--- src/rtl/pc_sequencer_if.sv ---
// Fetch-side bundle between pc_sequencer, the instruction ROM and the decode stage.
// master is the sequencer's view; slave is the surrounding pipeline/ROM view.
interface pc_sequencer_if #(
    parameter int PC_W = 8
);
    logic            stall;
    logic            redirect;
    logic [PC_W-1:0] redirect_pc;
    logic            resume;
    logic [15:0]     instr;
    logic [PC_W-1:0] pc;
    logic            if_valid;
    logic [15:0]     if_instr;
    logic [PC_W-1:0] if_pc;
    logic            halted;
    logic [15:0]     fetch_count;

    modport master (
        input  stall, redirect, redirect_pc, resume, instr,
        output pc, if_valid, if_instr, if_pc, halted, fetch_count
    );

    modport slave (
        output stall, redirect, redirect_pc, resume, instr,
        input  pc, if_valid, if_instr, if_pc, halted, fetch_count
    );
endinterface

--- src/rtl/pc_sequencer.sv ---
// Instruction fetch sequencer: drives the ROM address and fills the IF/ID slot,
// handling stall, redirect, halt/resume and a saturating delivered-instruction count.
//
// state | meaning
// INIT  | one cycle after reset; pc parked at RESET_PC, nothing fetched
// RUN   | fetching one instruction per cycle unless stalled or redirected
// HALT  | HALT opcode delivered; fetch frozen until resume or redirect
module pc_sequencer #(
    parameter int              PC_W     = 8,
    parameter logic [PC_W-1:0] RESET_PC = '0,
    parameter logic [3:0]      HALT_OP  = 4'hF
) (
    input  logic           clk,
    input  logic           reset_n,
    pc_sequencer_if.master bus
);
    typedef enum logic [1:0] {INIT, RUN, HALT} state_t;

    localparam logic [PC_W-1:0] PC_ONE  = PC_W'(1);
    localparam logic [15:0]     CNT_MAX = 16'hFFFF;

    state_t          state_q, state_d;
    logic [PC_W-1:0] pc_q, pc_d;
    logic            valid_q, valid_d;
    logic [15:0]     instr_q, instr_d;
    logic [PC_W-1:0] if_pc_q, if_pc_d;
    logic            halted_q, halted_d;
    logic [15:0]     count_q, count_d;
    logic [15:0]     count_inc;

    assign count_inc = (count_q == CNT_MAX) ? count_q : count_q + 16'd1;

    always_ff @(posedge clk or negedge reset_n) begin
        if (!reset_n) begin
            state_q  <= INIT;
            pc_q     <= RESET_PC;
            valid_q  <= 1'b0;
            instr_q  <= 16'h0000;
            if_pc_q  <= RESET_PC;
            halted_q <= 1'b0;
            count_q  <= 16'h0000;
        end else begin
            state_q  <= state_d;
            pc_q     <= pc_d;
            valid_q  <= valid_d;
            instr_q  <= instr_d;
            if_pc_q  <= if_pc_d;
            halted_q <= halted_d;
            count_q  <= count_d;
        end
    end

    always_comb begin
        state_d  = state_q;
        pc_d     = pc_q;
        valid_d  = valid_q;
        instr_d  = instr_q;
        if_pc_d  = if_pc_q;
        halted_d = halted_q;
        count_d  = count_q;
        unique case (state_q)
            INIT: begin
                valid_d = 1'b0;
                state_d = RUN;
            end
            RUN: begin
                if (bus.redirect) begin
                    pc_d    = bus.redirect_pc;
                    valid_d = 1'b0;
                end else if (!bus.stall) begin
                    instr_d = bus.instr;
                    if_pc_d = pc_q;
                    valid_d = 1'b1;
                    count_d = count_inc;
                    // A HALT word is delivered like any other, but the pc parks on it
                    if (bus.instr[15:12] == HALT_OP) begin
                        halted_d = 1'b1;
                        state_d  = HALT;
                    end else begin
                        pc_d = pc_q + PC_ONE;
                    end
                end
            end
            HALT: begin
                valid_d = 1'b0;
                if (bus.redirect) begin
                    pc_d     = bus.redirect_pc;
                    halted_d = 1'b0;
                    state_d  = RUN;
                end else if (bus.resume) begin
                    pc_d     = pc_q + PC_ONE;
                    halted_d = 1'b0;
                    state_d  = RUN;
                end
            end
            default: state_d = INIT;
        endcase
    end

    assign bus.pc          = pc_q;
    assign bus.if_valid    = valid_q;
    assign bus.if_instr    = instr_q;
    assign bus.if_pc       = if_pc_q;
    assign bus.halted      = halted_q;
    assign bus.fetch_count = count_q;
endmodule
--- src/flat_wrapper.sv ---
// flat-port wrapper written by rule: the top's interface ports become plain ports
module pc_sequencer_flat 
#(
    parameter int              PC_W     = 8,
    parameter logic [PC_W-1:0] RESET_PC = '0,
    parameter logic [3:0]      HALT_OP  = 4'hF
)
  (clk, reset_n, bus_stall, bus_redirect, bus_redirect_pc, bus_resume, bus_instr, bus_pc, bus_if_valid, bus_if_instr, bus_if_pc, bus_halted, bus_fetch_count);
  pc_sequencer_if #(.PC_W(PC_W)) bus_i ();
  input  logic clk;
  input  logic reset_n;
  input wire logic [$bits(bus_i.stall)-1:0] bus_stall;
  input wire logic [$bits(bus_i.redirect)-1:0] bus_redirect;
  input wire logic [$bits(bus_i.redirect_pc)-1:0] bus_redirect_pc;
  input wire logic [$bits(bus_i.resume)-1:0] bus_resume;
  input wire logic [$bits(bus_i.instr)-1:0] bus_instr;
  output wire logic [$bits(bus_i.pc)-1:0] bus_pc;
  output wire logic [$bits(bus_i.if_valid)-1:0] bus_if_valid;
  output wire logic [$bits(bus_i.if_instr)-1:0] bus_if_instr;
  output wire logic [$bits(bus_i.if_pc)-1:0] bus_if_pc;
  output wire logic [$bits(bus_i.halted)-1:0] bus_halted;
  output wire logic [$bits(bus_i.fetch_count)-1:0] bus_fetch_count;
  assign bus_i.stall = bus_stall;
  assign bus_i.redirect = bus_redirect;
  assign bus_i.redirect_pc = bus_redirect_pc;
  assign bus_i.resume = bus_resume;
  assign bus_i.instr = bus_instr;
  assign bus_pc = bus_i.pc;
  assign bus_if_valid = bus_i.if_valid;
  assign bus_if_instr = bus_i.if_instr;
  assign bus_if_pc = bus_i.if_pc;
  assign bus_halted = bus_i.halted;
  assign bus_fetch_count = bus_i.fetch_count;
  pc_sequencer #(.PC_W(PC_W), .RESET_PC(RESET_PC), .HALT_OP(HALT_OP)) u_core (.clk(clk), .reset_n(reset_n), .bus(bus_i));
endmodule
--- config.mk ---
export PLATFORM = asap7
export DESIGN_NAME = pc_sequencer_flat
export DESIGN_NICKNAME = d
export VERILOG_FILES = /design/src/rtl/pc_sequencer_if.sv /design/src/rtl/pc_sequencer.sv /design/src/flat_wrapper.sv
export SDC_FILE = /design/constraint.sdc
export NUM_CORES = 1
export LEC_CHECK = 0
export ABC_CLOCK_PERIOD_IN_PS = 510
export BUFFER_PORTS_ARGS = -buffer_cell BUFx2_ASAP7_75t_R
export CAP_MARGIN = 25
export CORE_ASPECT_RATIO = 1.1
export CORE_UTILIZATION = 50
export CORNER = BC
export CTS_CLUSTER_DIAMETER = 5
export CTS_CLUSTER_SIZE = 16
export DETAILED_ROUTE_END_ITERATION = 7
export GPL_TIMING_DRIVEN = 0
export PLACE_DENSITY = 0.81
export SYNTH_ARGS = -nofsm -noshare
export SYNTH_HDL_FRONTEND = slang
export SYNTH_SLANG_ARGS = --single-unit
--- constraint.sdc ---
# times in ps, capacitances in fF
create_clock -name clk -period 510 [get_ports clk]
set_clock_uncertainty 5 [all_clocks]
set_input_delay 51 -clock clk [delete_from_list [all_inputs] [get_ports clk]]
set_output_delay 51 -clock clk [all_outputs]
set_load 3 [all_outputs]
==> impl_table.tex, run 1 <==
\begin{tabular}{lr}
\hline
Metric & Value \\
\hline
\multicolumn{2}{l}{\textbf{Logic synthesis}} \\
\quad Yosys top cell by area & DFFASRHQNx1\_ASAP7\_75t\_R \\
\quad Synthesized flop and latch total & 52 \\
\quad Post-synthesis cell type count & 36 \\
\quad Portion of the post-synthesis area used by sequential elements & 50.3\% \\
\quad Mapped cell area & 39.2 µm² \\
\quad Average cell area after synthesis & 0.143 µm² \\
\quad Share of Yosys cell area claimed by the top area cell type & 50.3\% \\
\quad Post-Syn Instances & 274 \\
\quad Main area contributors after synthesis & DFFASRHQNx1\_ASAP7\_75t\_R 50\%, INVx1\_ASAP7\_75t\_R 6.4\%, AO21x1\_ASAP7\_75t\_R 4.5\% \\
\quad Total of warnings raised by yosys & 1 \\
\multicolumn{2}{l}{\textbf{Pwr}} \\
\quad Standby leakage power & 24.3 nW \\
\quad Power density of the placed cells & 9980 nW/µm² \\
\quad Net load switching power & 191 µW \\
\quad Switch share & 38.4\% \\
\quad Combinational share of power & 39.7\% \\
\quad Int Pwr & 306 µW \\
\quad Proportion of power drawn by the clock network & 15.1\% \\
\quad Register share of total power & 45.1\% \\
\quad Peak supply drop & 2840 µV \\
\multicolumn{2}{l}{\textbf{Routing}} \\
\quad DRC Markers & 0 \\
\quad Mean number of vias per cell & 6.07 \\
\quad Final antenna-violating net count & 0 \\
\quad Detail-routed net length per standard cell & 1.57 µm \\
\quad Total Wirelength & 750 µm \\
\quad First-pass iteration count of the detailed router & 2 \\
\quad Detailed Route Iter0 Violations & 51 \\
\quad Vias post-DR & 2895 \\
\multicolumn{2}{l}{\textbf{Clocking}} \\
\quad Setup Fix Bufs, Post-CTS & 0 \\
\quad Number of sinks on the clock net & 52 \\
\quad Level count of the clock H-tree & 2 \\
\quad Clock transition at the register clock pins on the worst setup and hold paths after CTS & 31 ps \\
\quad Hold-fix buffers at CTS & 0 \\
\quad Number of buffers between clock root and the deepest sink & 2 \\
\quad Count of instances resized after the clock tree is built & 0 \\
\quad CTS tree & done \\
\quad Root Driver & BUFx2\_ASAP7\_75t\_R \\
\quad Latest clock arrival within the worst-skew pair & 42 ps \\
\quad Num CTS Buffers & 5 \\
\multicolumn{2}{l}{\textbf{Outcome}} \\
\quad Result of the run & completed \\
\multicolumn{2}{l}{\textbf{STA}} \\
\quad RSZ-0062 raised after global routing & no \\
\quad Count of final setup violators & 0 \\
\quad Min Hold Slack & 19.7 ps \\
\quad Maximum achievable frequency & 4740 MHz \\
\quad Post-route fraction of the period consumed by the critical path & 41.4\% \\
\quad Worst Max-Slew Pin Slew & 166 ps \\
\quad Worst max-slew margin expressed relative to the limit & 48.0\% \\
\quad Sum Neg Setup Slack & 0 ps \\
\quad Final worst setup slack & 299 ps \\
\quad Max-slew violation count & 0 \\
\quad Hold violation count in the final report & 0 \\
\quad Minimum clock period & 211 ps \\
\multicolumn{2}{l}{\textbf{Finish}} \\
\quad Final core area utilization & 64.7\% \\
\quad Fraction of layout instances using a drive strength above 1 & 36.4\% \\
\quad Final instance count without filler cells & 477 \\
\quad Diodes inserted & 0 \\
\quad Commonest non-fill, non-tap cell in the layout & BUFx2\_ASAP7\_75t\_R \\
\quad Leading cell types in the layout, fill and taps excluded & 91 x BUFx2\_ASAP7\_75t\_R, 57 x INVx1\_ASAP7\_75t\_R, 52 x DFFASRHQNx1\_ASAP7\_75t\_R, 52 x TIEHIx1\_ASAP7\_75t\_R, 20 x AO21x1\_ASAP7\_75t\_R \\
\quad Layout fillers & 457 \\
\quad P\&R area growth vs syn & 26.8\% \\
\quad NumNets Final & 438 \\
\multicolumn{2}{l}{\textbf{Worst setup path}} \\
\quad List of cells traversed by the critical path & OR5x1, OR4x2, BUFx6f, AND3x2, XNOR2x1 \\
\quad Largest delay share family, worst path & simple AND/OR/NAND/NOR gates \\
\quad Largest driver fanout on the critical path & 10 \\
\quad Critical Path Max Stage Delay & 61 ps \\
\quad Startpoint class of the critical path & flop \\
\quad Critical-path top delay cell & DFFASRHQNx1\_ASAP7\_75t\_R \\
\quad Arrival time at the worst endpoint & 234 ps \\
\quad Worst path required time & 533 ps \\
\quad Critical path buffers and inverters & 1 \\
\quad Category of the most critical setup path & flop to flop \\
\quad Critical path endpoint category & flop \\
\multicolumn{2}{l}{\textbf{Floorplan}} \\
\quad Die extent in y & 11.3 µm \\
\quad Horiz. Die Dim & 10.4 µm \\
\quad Core ar. & 76.8 µm² \\
\quad Standard-cell rows & 34 \\
\quad Die footprint & 118 µm² \\
\quad I/O Pins & 79 \\
\quad Effective utilization at floorplan & 51.0\% \\
\multicolumn{2}{l}{\textbf{Placed design}} \\
\quad IO Port Bufs & 77 \\
\quad Gpl congestion & 0.530 \\
\quad Dpl hpwl & 582 µm \\
\quad Total placed cells including tap cells & 470 \\
\quad Worst setup slack before clock tree synthesis & 301 ps \\
\multicolumn{2}{l}{\textbf{Global route}} \\
\quad Global router's overall resource usage & 8.11\% \\
\quad First-pass GRT wire length & 1.25 mm \\
\quad GRT overflow & 0 \\
\quad Maximum number of pins on one net before global-route repair & 53 \\
\quad Via count of the first global-routing pass & 2792 \\
\multicolumn{2}{l}{\textbf{Min path}} \\
\quad Type of the worst min-delay path & input port to flop \\
\multicolumn{2}{l}{\textbf{Job}} \\
\quad Number of max-cap violations & 0 \\
\hline
\end{tabular}
==> routing by layer <==
metal	wire, µm	part of all wire, %	track usage [%]
M3	369	49	17.0
M6	0	0	0
M7	0	0	0
M5	42	5.6	3.11
M2	269	36	17.6
M4	69	9.2	2.02
==> worst register-to-register path, stage delays in order, from the launching register on <==
cell	delay, ps
DFFASRHQNx1_ASAP7_75t_R	61
OR5x1_ASAP7_75t_R	47
OR4x2_ASAP7_75t_R	40
BUFx6f_ASAP7_75t_R	18
AND3x2_ASAP7_75t_R	18
XNOR2x1_ASAP7_75t_R	9
==> kinds of logic (layout without fill, tap and decap cells) <==
logic type / after synthesis / in the layout / synth area share, %
flops: 52 / 52 / 50.3
buf+inv: 70 / 154 / 9.07
compound gates: 54 / 54 / 14.5
other cells: 1 / 52 / 0.112
xor+xnor: 13 / 13 / 5.69
simple gates: 84 / 84 / 20.4
==> per-stage QoR <==
| step | power [mW] | cell area [µm²] |
|---|---|---|
| 2_1_floorplan | 0.362 | 41.5 |
| 4_1_cts | 0.498 | 49.7 |
| 6_report | 0.496 | 49.7 |
| 3_3_place_gp | 0.423 | 49.0 |
| 5_1_grt | 0.512 | 49.7 |
| 3_5_place_dp | 0.426 | 49.0 |
==> power by group through the flow <==
stage / clock (mW) / combinational, mW / sequential [mW]
floorplan: 0 / 0.140 / 0.223
global placement: 0 / 0.196 / 0.227
detailed placement: 0 / 0.198 / 0.228
CTS: 0.0760 / 0.198 / 0.224
global route: 0.0793 / 0.206 / 0.227
finish: 0.0752 / 0.197 / 0.224
==> final cells by class <==
type	count	area (µm²)	area share [%]
sequential	52	19.7	39.6
multi-input combinational	151	15.9	32.0
timing repair buffer	77	5.61	11.3
inverter	59	2.62	5.28
tie	52	2.27	4.57
tap	68	1.98	3.99
buffer	11	0.933	1.88
clock buffer	7	0.671	1.35
==> worst paths after layout <==
check / from / end / slack [ps] / cells after the start
min reg2reg: u_core.bus.fetch_count[11]$_DFFE_PN0P_ / u_core.bus.fetch_count[11]$_DFFE_PN0P_ / 37 / 1
max: u_core.bus.fetch_count[6]$_DFFE_PN0P_ / u_core.bus.fetch_count[1]$_DFFE_PN0P_ / 299 / 5
max reg2reg: u_core.bus.fetch_count[6]$_DFFE_PN0P_ / u_core.bus.fetch_count[1]$_DFFE_PN0P_ / 299 / 5
min: bus_resume / u_core.state_q[1]$_DFFE_PN0P_ / 20 / 3
min in group asynchronous: reset_n / u_core.bus.fetch_count[14]$_DFFE_PN0P_ / 30 / 1
max in group asynchronous: reset_n / u_core.bus.if_pc[6]$_DFFE_PN0P_ / 433 / 1
==> flip-flops by register name (all words and copies together), names as in the netlist <==
name / count
u_core.bus.fetch_count: 16
u_core.bus.halted: 1
u_core.bus.if_instr: 16
u_core.bus.if_pc: 8
u_core.bus.if_valid: 1
u_core.bus.pc: 8
u_core.state_q: 2
==> Yosys cell counts <==
library cell             count
OR4x2_ASAP7_75t_R            3
BUFx2_ASAP7_75t_R            8
BUFx3_ASAP7_75t_R            1
INVx1_ASAP7_75t_R           57
AOI21x1_ASAP7_75t_R          4
AO22x1_ASAP7_75t_R           7
AND2x2_ASAP7_75t_R          19
NAND2x1_ASAP7_75t_R         10
BUFx6f_ASAP7_75t_R           1
OA211x2_ASAP7_75t_R          3
AOI22x1_ASAP7_75t_R          1
XOR2x2_ASAP7_75t_R           1
OR5x1_ASAP7_75t_R            4
NOR3x1_ASAP7_75t_R           1
AND4x2_ASAP7_75t_R           5
OR2x2_ASAP7_75t_R            2
AND4x1_ASAP7_75t_R           3
OR3x1_ASAP7_75t_R            9
BUFx4f_ASAP7_75t_R           1
AND3x1_ASAP7_75t_R           8
NOR2x1_ASAP7_75t_R          10
INVx2_ASAP7_75t_R            1
AO32x1_ASAP7_75t_R           2
AOI211x1_ASAP7_75t_R         1
OR4x1_ASAP7_75t_R            6
OAI21x1_ASAP7_75t_R          1
INVx3_ASAP7_75t_R            1
DFFASRHQNx1_ASAP7_75t_R     52
AND3x2_ASAP7_75t_R           1
XNOR2x1_ASAP7_75t_R         10
AO21x1_ASAP7_75t_R          20
OR3x2_ASAP7_75t_R            1
OA21x2_ASAP7_75t_R          15
AND5x1_ASAP7_75t_R           2
XNOR2x2_ASAP7_75t_R          2
TIEHIx1_ASAP7_75t_R          1
Note: power is estimated with default switching activity, not from simulation.
==> inputs of run 2 (changes only) <==
--- a/config.mk
+++ b/config.mk
@@ -5,7 +5,7 @@
 export SDC_FILE = /design/constraint.sdc
 export NUM_CORES = 1
 export LEC_CHECK = 0
-export ABC_CLOCK_PERIOD_IN_PS = 510
+export ABC_CLOCK_PERIOD_IN_PS = 220
 export BUFFER_PORTS_ARGS = -buffer_cell BUFx2_ASAP7_75t_R
 export CAP_MARGIN = 25
 export CORE_ASPECT_RATIO = 1.1
==> constraint.sdc (replaced) <==
# times in ps, capacitances in fF
create_clock -name clk -period 220 [get_ports clk]
set_clock_uncertainty 5 [all_clocks]
set_input_delay 22 -clock clk [delete_from_list [all_inputs] [get_ports clk]]
set_output_delay 22 -clock clk [all_outputs]
set_load 3 [all_outputs]
==> impl_table.tex, run 2 (synthesis gave the netlist of run 1 again) <==
\begin{tabular}{lr}
\hline
Metric & Value \\
\hline
\multicolumn{2}{l}{\textbf{Outcome}} \\
\quad Result of the run & completed \\
\multicolumn{2}{l}{\textbf{Worst setup path}} \\
\quad Largest delay share family, worst path & simple AND/OR/NAND/NOR gates \\
\quad Reg-to-Reg Start & u\_core.bus.fetch\_count[6]\$\_DFFE\_PN0P\_ \\
\quad Crit Reg-Reg Endpoint & u\_core.bus.fetch\_count[1]\$\_DFFE\_PN0P\_ \\
\quad Worst path required time & 242 ps (-290 ps) \\
\quad Worst-case reg-to-reg path depth & 5 (unchanged) \\
\quad Critical Path Max Stage Delay & 61 ps (about the same) \\
\quad Critical path endpoint category & flop \\
\quad Worst reg-to-reg setup slack & 9 ps (-290 ps) \\
\quad Startpoint class of the critical path & flop \\
\quad Critical-path top delay cell & DFFASRHQNx1\_ASAP7\_75t\_R \\
\quad Arrival time at the worst endpoint & 234 ps (about the same) \\
\quad Largest driver fanout on the critical path & 10 (unchanged) \\
\quad Critical path buffers and inverters & 1 (unchanged) \\
\quad Category of the most critical setup path & flop to flop \\
\quad List of cells traversed by the critical path & OR5x1, OR4x2, BUFx6f, AND3x2, XNOR2x1 \\
\multicolumn{2}{l}{\textbf{Min path}} \\
\quad Hold depth & 4 (+1) \\
\quad End point of the worst hold path & u\_core.bus.pc[7]\$\_DFFE\_PN0P\_ \\
\quad Type of the worst min-delay path & input port to flop \\
\quad HP Start & bus\_redirect\_pc[7] \\
\multicolumn{2}{l}{\textbf{Clocking}} \\
\quad Count of instances resized after the clock tree is built & 0 (unchanged) \\
\quad Number of sinks on the clock net & 52 (unchanged) \\
\quad CTS tree & done \\
\quad Root Driver & BUFx2\_ASAP7\_75t\_R \\
\quad Num CTS Buffers & 5 (unchanged) \\
\quad Clock transition at the register clock pins on the worst setup and hold paths after CTS & 33 ps (+2 ps) \\
\quad Level count of the clock H-tree & 2 (unchanged) \\
\quad Latest clock arrival within the worst-skew pair & 42 ps (about the same) \\
\quad Number of buffers between clock root and the deepest sink & 2 (unchanged) \\
\quad Setup Fix Bufs, Post-CTS & 0 (unchanged) \\
\multicolumn{2}{l}{\textbf{STA}} \\
\quad Min Hold Slack & 2.23 ps (-17.5 ps) \\
\quad Worst max-slew margin expressed relative to the limit & 48.9\% (+0.86 points) \\
\quad Max-slew violation count & 0 (unchanged) \\
\quad Minimum clock period & 211 ps (+0.217 ps) \\
\quad Sum Neg Setup Slack & 0 ps (unchanged) \\
\quad Hold violation count in the final report & 0 (unchanged) \\
\quad Worst Max-Slew Pin Slew & 164 ps (-2.74 ps) \\
\quad Maximum achievable frequency & 4740 MHz (-0.10\%) \\
\quad RSZ-0062 raised after global routing & no \\
\quad Post-route fraction of the period consumed by the critical path & 96.0\% (+55 points) \\
\quad Count of final setup violators & 0 (unchanged) \\
\multicolumn{2}{l}{\textbf{Routing}} \\
\quad Detailed Route Iter0 Violations & 68 (+33\%) \\
\quad Detail-routed net length per standard cell & 1.55 µm (-1.5\%) \\
\quad Final antenna-violating net count & 0 (unchanged) \\
\quad DRC Markers & 0 (unchanged) \\
\quad Vias post-DR & 2992 (+3.4\%) \\
\quad First-pass iteration count of the detailed router & 4 (+2) \\
\quad Total Wirelength & 779 µm (+3.9\%) \\
\quad Mean number of vias per cell & 5.95 (-2.0\%) \\
\multicolumn{2}{l}{\textbf{Pwr}} \\
\quad Peak supply drop & 6590 µV (+130\%) \\
\quad Power density of the placed cells & 22500 nW/µm² (+130\%) \\
\quad Standby leakage power & 25.5 nW (+4.7\%) \\
\quad Total chip power & 1.16 mW (+130\%) \\
\multicolumn{2}{l}{\textbf{Finish}} \\
\quad Commonest non-fill, non-tap cell in the layout & BUFx2\_ASAP7\_75t\_R \\
\quad Summed area of non-filler cells in the final layout & 51.6 µm² (+3.8\%) \\
\quad Area of the multi-input gates & 15.9 µm² (unchanged) \\
\quad Fraction of layout instances using a drive strength above 1 & 40.2\% (+3.8 points) \\
\quad Footprint of the flip-flops and latches & 19.7 µm² (unchanged) \\
\quad NumNets Final & 464 (+5.9\%) \\
\quad P\&R area growth vs syn & 31.6\% \\
\quad Diodes inserted & 0 (unchanged) \\
\quad Layout fillers & 432 (-5.5\%) \\
\quad Leading cell types in the layout, fill and taps excluded & 117 x BUFx2\_ASAP7\_75t\_R, 57 x INVx1\_ASAP7\_75t\_R, 52 x DFFASRHQNx1\_ASAP7\_75t\_R, 52 x TIEHIx1\_ASAP7\_75t\_R, 20 x AO21x1\_ASAP7\_75t\_R \\
\multicolumn{2}{l}{\textbf{Floorplan}} \\
\quad Effective utilization at floorplan & 51.0\% (unchanged) \\
\quad Die footprint & 118 µm² (unchanged) \\
\quad I/O Pins & 79 (unchanged) \\
\quad Die extent in y & 11.3 µm (unchanged) \\
\quad Standard-cell rows & 34 (unchanged) \\
\quad Horiz. Die Dim & 10.4 µm (unchanged) \\
\quad Core ar. & 76.8 µm² (unchanged) \\
\multicolumn{2}{l}{\textbf{Global route}} \\
\quad First-pass GRT wire length & 1.31 mm (+4.1\%) \\
\quad Maximum number of pins on one net before global-route repair & 53 (unchanged) \\
\quad GRT overflow & 0 (unchanged) \\
\quad Via count of the first global-routing pass & 2937 (+5.2\%) \\
\quad Global router's overall resource usage & 8.45\% (+0.34 points) \\
\multicolumn{2}{l}{\textbf{Placed design}} \\
\quad Placement Cell Area & 49.0 µm² (unchanged) \\
\quad IO Port Bufs & 77 (unchanged) \\
\quad Gpl congestion & 0.530 (unchanged) \\
\quad Dpl hpwl & 582 µm (unchanged) \\
\multicolumn{2}{l}{\textbf{Job}} \\
\quad Number of max-cap violations & 0 (unchanged) \\
\hline
\end{tabular}
==> run 2: cell count changes in the layout (fill, tap and decap cells not counted) <==
cell               delta
BUFx2_ASAP7_75t_R    +26
==> run 2: tightest hold or removal path, cell delays in order <==
cell	delay, ps
BUFx2_ASAP7_75t_R	11
INVx1_ASAP7_75t_R	4
AO32x1_ASAP7_75t_R	15
AOI211x1_ASAP7_75t_R	12
==> run 2: report_power, final <==
part | leakage, nW | switching, mW | internal [mW]
registers | 6.17 | 0.0905 | 0.429
clock network | 0.489 | 0.106 | 0.0678
logic | 18.8 | 0.248 | 0.219
==> run 2: layout make-up <==
type / count / area share [%]
buffer: 11 / 1.81
clock buffer: 7 / 1.30
inverter: 59 / 5.08
multi-input combinational: 151 / 30.8
sequential: 52 / 38.2
tap: 68 / 3.84
tie: 52 / 4.41
timing repair buffer: 103 / 14.5
==> run 2: how the worst max path moves through the flow <==
stage | start | to | slack (ps) | cells past startpoint
floorplan | u_core.bus.fetch_count[6]$_DFFE_PN0P_ | u_core.bus.fetch_count[3]$_DFFE_PN0P_ | 26 | 5
global placement | u_core.bus.fetch_count[6]$_DFFE_PN0P_ | u_core.bus.fetch_count[1]$_DFFE_PN0P_ | 18 | 5
detailed placement | u_core.bus.fetch_count[6]$_DFFE_PN0P_ | u_core.bus.fetch_count[1]$_DFFE_PN0P_ | 17 | 5
CTS | u_core.bus.fetch_count[6]$_DFFE_PN0P_ | u_core.bus.fetch_count[1]$_DFFE_PN0P_ | 11 | 5
global route | u_core.bus.fetch_count[6]$_DFFE_PN0P_ | u_core.bus.fetch_count[4]$_DFFE_PN0P_ | 4 | 5
finish | u_core.bus.fetch_count[6]$_DFFE_PN0P_ | u_core.bus.fetch_count[1]$_DFFE_PN0P_ | 9 | 5
==> run 2: metrics by stage <==
step | util [%] | std cells | setup slack (ps)
after floorplan | - | 325 | 25.5
after global placement | 63.8 | 470 | 18.2
after detailed placement | 63.8 | 470 | 16.7
after CTS | 67.1 | 502 | 10.7
after global routing | 67.2 | 503 | 4.24
final | 67.2 | 503 | 8.81
==> run 2: what timing repair did <==
| action | CTS | global route |
|---|---|---|
| endpoints found under the hold margin | 24 | 1 |
| endpoints found under the setup margin | 0 | 0 |
| hold buffers | 25 | 1 |
==> run 2: per-layer routing <==
metal	share of wire, %	global-route usage, %	up-vias	routed length (µm)
M7	0	0	-	0
M6	0	0	0	0
M5	6.3	3.54	0	49
M4	8.7	2.26	57	68
M3	49	17.5	187	385
M2	35	18.1	1601	276
M1	-	-	1147	-
==> inputs of run 3 (changes only) <==
--- a/config.mk
+++ b/config.mk
@@ -5,7 +5,7 @@
 export SDC_FILE = /design/constraint.sdc
 export NUM_CORES = 1
 export LEC_CHECK = 0
-export ABC_CLOCK_PERIOD_IN_PS = 220
+export ABC_CLOCK_PERIOD_IN_PS = 270
 export BUFFER_PORTS_ARGS = -buffer_cell BUFx2_ASAP7_75t_R
 export CAP_MARGIN = 25
 export CORE_ASPECT_RATIO = 1.1
==> constraint.sdc (replaced) <==
# times in ps, capacitances in fF
create_clock -name clk -period 270 [get_ports clk]
set_clock_uncertainty 5 [all_clocks]
set_input_delay 27 -clock clk [delete_from_list [all_inputs] [get_ports clk]]
set_output_delay 27 -clock clk [all_outputs]
set_load 3 [all_outputs]
==> impl_table.tex, run 3 (synthesis gave the netlist of run 1 again) <==
\begin{tabular}{lr}
\hline
Metric & Value \\
\hline
\multicolumn{2}{l}{\textbf{Outcome}} \\
\quad Result of the run & completed \\
\multicolumn{2}{l}{\textbf{Pwr}} \\
\quad Register share of total power & 45.0\% (+0.2 points) \\
\quad Combinational share of power & 40.0\% (-0.2 points) \\
\quad Standby leakage power & 24.9 nW (-2.3\%) \\
\quad Proportion of power drawn by the clock network & 15.1\% (about the same) \\
\quad Int Pwr & 581 µW (-19\%) \\
\quad Power density of the placed cells & 18600 nW/µm² (-17\%) \\
\quad Switch share & 38.3\% (about the same) \\
\quad Net load switching power & 361 µW (-19\%) \\
\quad Peak supply drop & 5370 µV (-19\%) \\
\multicolumn{2}{l}{\textbf{Worst setup path}} \\
\quad Worst path required time & 292 ps (+50 ps) \\
\quad Critical path depth in cells & 5 (unchanged) \\
\quad Critical Path Max Stage Delay & 61 ps (about the same) \\
\quad Critical-path top delay cell & DFFASRHQNx1\_ASAP7\_75t\_R \\
\quad Category of the most critical setup path & flop to flop \\
\quad Worst-case reg-to-reg path depth & 5 (unchanged) \\
\quad Largest delay share family, worst path & simple AND/OR/NAND/NOR gates \\
\quad Critical path buffers and inverters & 1 (unchanged) \\
\quad List of cells traversed by the critical path & OR5x1, OR4x2, BUFx6f, AND3x2, XNOR2x1 \\
\quad Arrival time at the worst endpoint & 234 ps (about the same) \\
\quad Startpoint class of the critical path & flop \\
\quad Critical path endpoint category & flop \\
\quad Largest driver fanout on the critical path & 10 (unchanged) \\
\multicolumn{2}{l}{\textbf{Floorplan}} \\
\quad Horiz. Die Dim & 10.4 µm (unchanged) \\
\quad I/O Pins & 79 (unchanged) \\
\quad Core ar. & 76.8 µm² (unchanged) \\
\quad Effective utilization at floorplan & 51.0\% (unchanged) \\
\quad Die extent in y & 11.3 µm (unchanged) \\
\quad Die footprint & 118 µm² (unchanged) \\
\quad Standard-cell rows & 34 (unchanged) \\
\multicolumn{2}{l}{\textbf{Placed design}} \\
\quad Gpl congestion & 0.530 (unchanged) \\
\quad IO Port Bufs & 77 (unchanged) \\
\quad Total placed cells including tap cells & 470 (unchanged) \\
\quad Worst setup slack before clock tree synthesis & 66.7 ps (+50.0 ps) \\
\quad Placement Cell Area & 49.0 µm² (unchanged) \\
\quad Dpl hpwl & 582 µm (unchanged) \\
\multicolumn{2}{l}{\textbf{Clocking}} \\
\quad Number of buffers between clock root and the deepest sink & 2 (unchanged) \\
\quad Latest clock arrival within the worst-skew pair & 41 ps (about the same) \\
\quad CTS tree & done \\
\quad Number of sinks on the clock net & 52 (unchanged) \\
\quad Num CTS Buffers & 5 (unchanged) \\
\quad Root Driver & BUFx2\_ASAP7\_75t\_R \\
\quad Level count of the clock H-tree & 2 (unchanged) \\
\quad Setup Fix Bufs, Post-CTS & 0 (unchanged) \\
\quad Clock transition at the register clock pins on the worst setup and hold paths after CTS & 32 ps (about the same) \\
\multicolumn{2}{l}{\textbf{STA}} \\
\quad Post-route fraction of the period consumed by the critical path & 78.2\% (-18 points) \\
\quad Final worst setup slack & 58.8 ps (+50.0 ps) \\
\quad Minimum clock period & 211 ps (+0.0392 ps) \\
\quad Maximum achievable frequency & 4730 MHz (about the same) \\
\quad Worst max-slew margin expressed relative to the limit & 48.2\% (-0.69 points) \\
\quad RSZ-0062 raised after global routing & no \\
\quad Hold violation count in the final report & 0 (unchanged) \\
\quad Worst Max-Slew Pin Slew & 166 ps (+2.22 ps) \\
\quad Min Hold Slack & 2.07 ps (-0.155 ps) \\
\quad Max-slew violation count & 0 (unchanged) \\
\quad Sum Neg Setup Slack & 0 ps (unchanged) \\
\quad Count of final setup violators & 0 (unchanged) \\
\multicolumn{2}{l}{\textbf{Finish}} \\
\quad Summed area of non-filler cells in the final layout & 50.7 µm² (-1.8\%) \\
\quad Final instance count without filler cells & 490 (-2.6\%) \\
\quad Layout fillers & 446 (+3.2\%) \\
\quad Diodes inserted & 0 (unchanged) \\
\quad NumNets Final & 451 (-2.8\%) \\
\quad Commonest non-fill, non-tap cell in the layout & BUFx2\_ASAP7\_75t\_R \\
\quad P\&R area growth vs syn & 29.2\% \\
\quad Leading cell types in the layout, fill and taps excluded & 104 x BUFx2\_ASAP7\_75t\_R, 57 x INVx1\_ASAP7\_75t\_R, 52 x DFFASRHQNx1\_ASAP7\_75t\_R, 52 x TIEHIx1\_ASAP7\_75t\_R, 20 x AO21x1\_ASAP7\_75t\_R \\
\quad Fraction of layout instances using a drive strength above 1 & 38.4\% (-1.8 points) \\
\multicolumn{2}{l}{\textbf{Job}} \\
\quad Number of max-cap violations & 0 (unchanged) \\
\multicolumn{2}{l}{\textbf{Min path}} \\
\quad Hold depth & 3 (-1) \\
\quad Type of the worst min-delay path & input port to flop \\
\multicolumn{2}{l}{\textbf{Routing}} \\
\quad Detail-routed net length per standard cell & 1.54 µm (-0.38\%) \\
\quad Mean number of vias per cell & 5.97 (+0.42\%) \\
\quad Vias post-DR & 2927 (-2.2\%) \\
\quad Total Wirelength & 756 µm (-3.0\%) \\
\quad Detailed Route Iter0 Violations & 63 (-7.4\%) \\
\quad DRC Markers & 0 (unchanged) \\
\quad Final antenna-violating net count & 0 (unchanged) \\
\quad First-pass iteration count of the detailed router & 2 (-2) \\
\multicolumn{2}{l}{\textbf{Global route}} \\
\quad GRT overflow & 0 (unchanged) \\
\quad Global router's overall resource usage & 8.11\% (-0.34 points) \\
\quad First-pass GRT wire length & 1.25 mm (-3.9\%) \\
\quad Via count of the first global-routing pass & 2799 (-4.7\%) \\
\quad Maximum number of pins on one net before global-route repair & 53 (unchanged) \\
\hline
\end{tabular}
run 3: cell types whose count changed in the layout (fill, tap and decap cells not counted), sizes merged:
cell	previous run	this run
BUF	121	108
run 3: layout make-up:
type	instances	area [µm²]	share of cell area, %
flip-flops and latches	52	19.7	38.9
multi-input cells	151	15.9	31.4
repair buffers	90	6.56	12.9
inverters	59	2.62	5.18
tie cells	52	2.27	4.49
well taps	68	1.98	3.91
plain buffers	11	0.933	1.84
clock buffers	7	0.671	1.32
run 3: power groups by stage:
stage               registers [mW]  logic (mW)  clock network, mW
floorplan                    0.421       0.264                  0
global placement             0.429       0.370                  0
detailed placement           0.431       0.374                  0
CTS                          0.423       0.375              0.144
global route                 0.429       0.393              0.149
finish                       0.423       0.376              0.142
run 3: final timing paths:
kind,startpoint,slack (ps),end
setup / recovery,u_core.bus.fetch_count[6]$_DFFE_PN0P_,59,u_core.bus.fetch_count[1]$_DFFE_PN0P_
hold / removal,bus_instr[8],2,u_core.bus.if_instr[8]$_DFFE_PN0P_
setup reg to reg,u_core.bus.fetch_count[6]$_DFFE_PN0P_,59,u_core.bus.fetch_count[1]$_DFFE_PN0P_
hold reg to reg,u_core.bus.fetch_count[11]$_DFFE_PN0P_,37,u_core.bus.fetch_count[11]$_DFFE_PN0P_
max in group asynchronous,reset_n,218,u_core.bus.if_pc[7]$_DFFE_PN0P_
min in group asynchronous,reset_n,7,u_core.bus.fetch_count[14]$_DFFE_PN0P_
run 3: metrics by stage:
| stage | util [%] | total power [mW] |
|---|---|---|
| 3_5_place_dp | 63.8 | 0.805 |
| 5_1_grt | 65.9 | 0.972 |
| 3_3_place_gp | 63.8 | 0.799 |
| 4_1_cts | 64.9 | 0.942 |
| 6_report | 65.9 | 0.942 |
| 2_1_floorplan | - | 0.684 |
run 3: worst reg2reg max path, delay by kind of cell (launching register included):
| kind | cells | stage delay, ps |
|---|---|---|
| flip-flops | 1 | 61 |
| AND/OR/NAND/NOR | 3 | 105 |
| XOR/XNOR | 1 | 9 |
| buffers and inverters | 1 | 18 |
run 3: repair_timing:
action / 4_1_cts / 5_1_grt
hold buffers: 2 / 11
gates resized for setup: 0 / 0
endpoints found under the hold margin: 2 / 11
run 3: layer usage:
metal	share of wire [%]	wire length, µm	GRT usage, %	vias up
M1	-	-	-	1121
M2	36	274	17.6	1569
M3	49	373	17.0	189
M4	8.7	66	2.09	48
M5	5.6	42	3.11	0
M6	0	0	0	0
M7	0	0	0	-
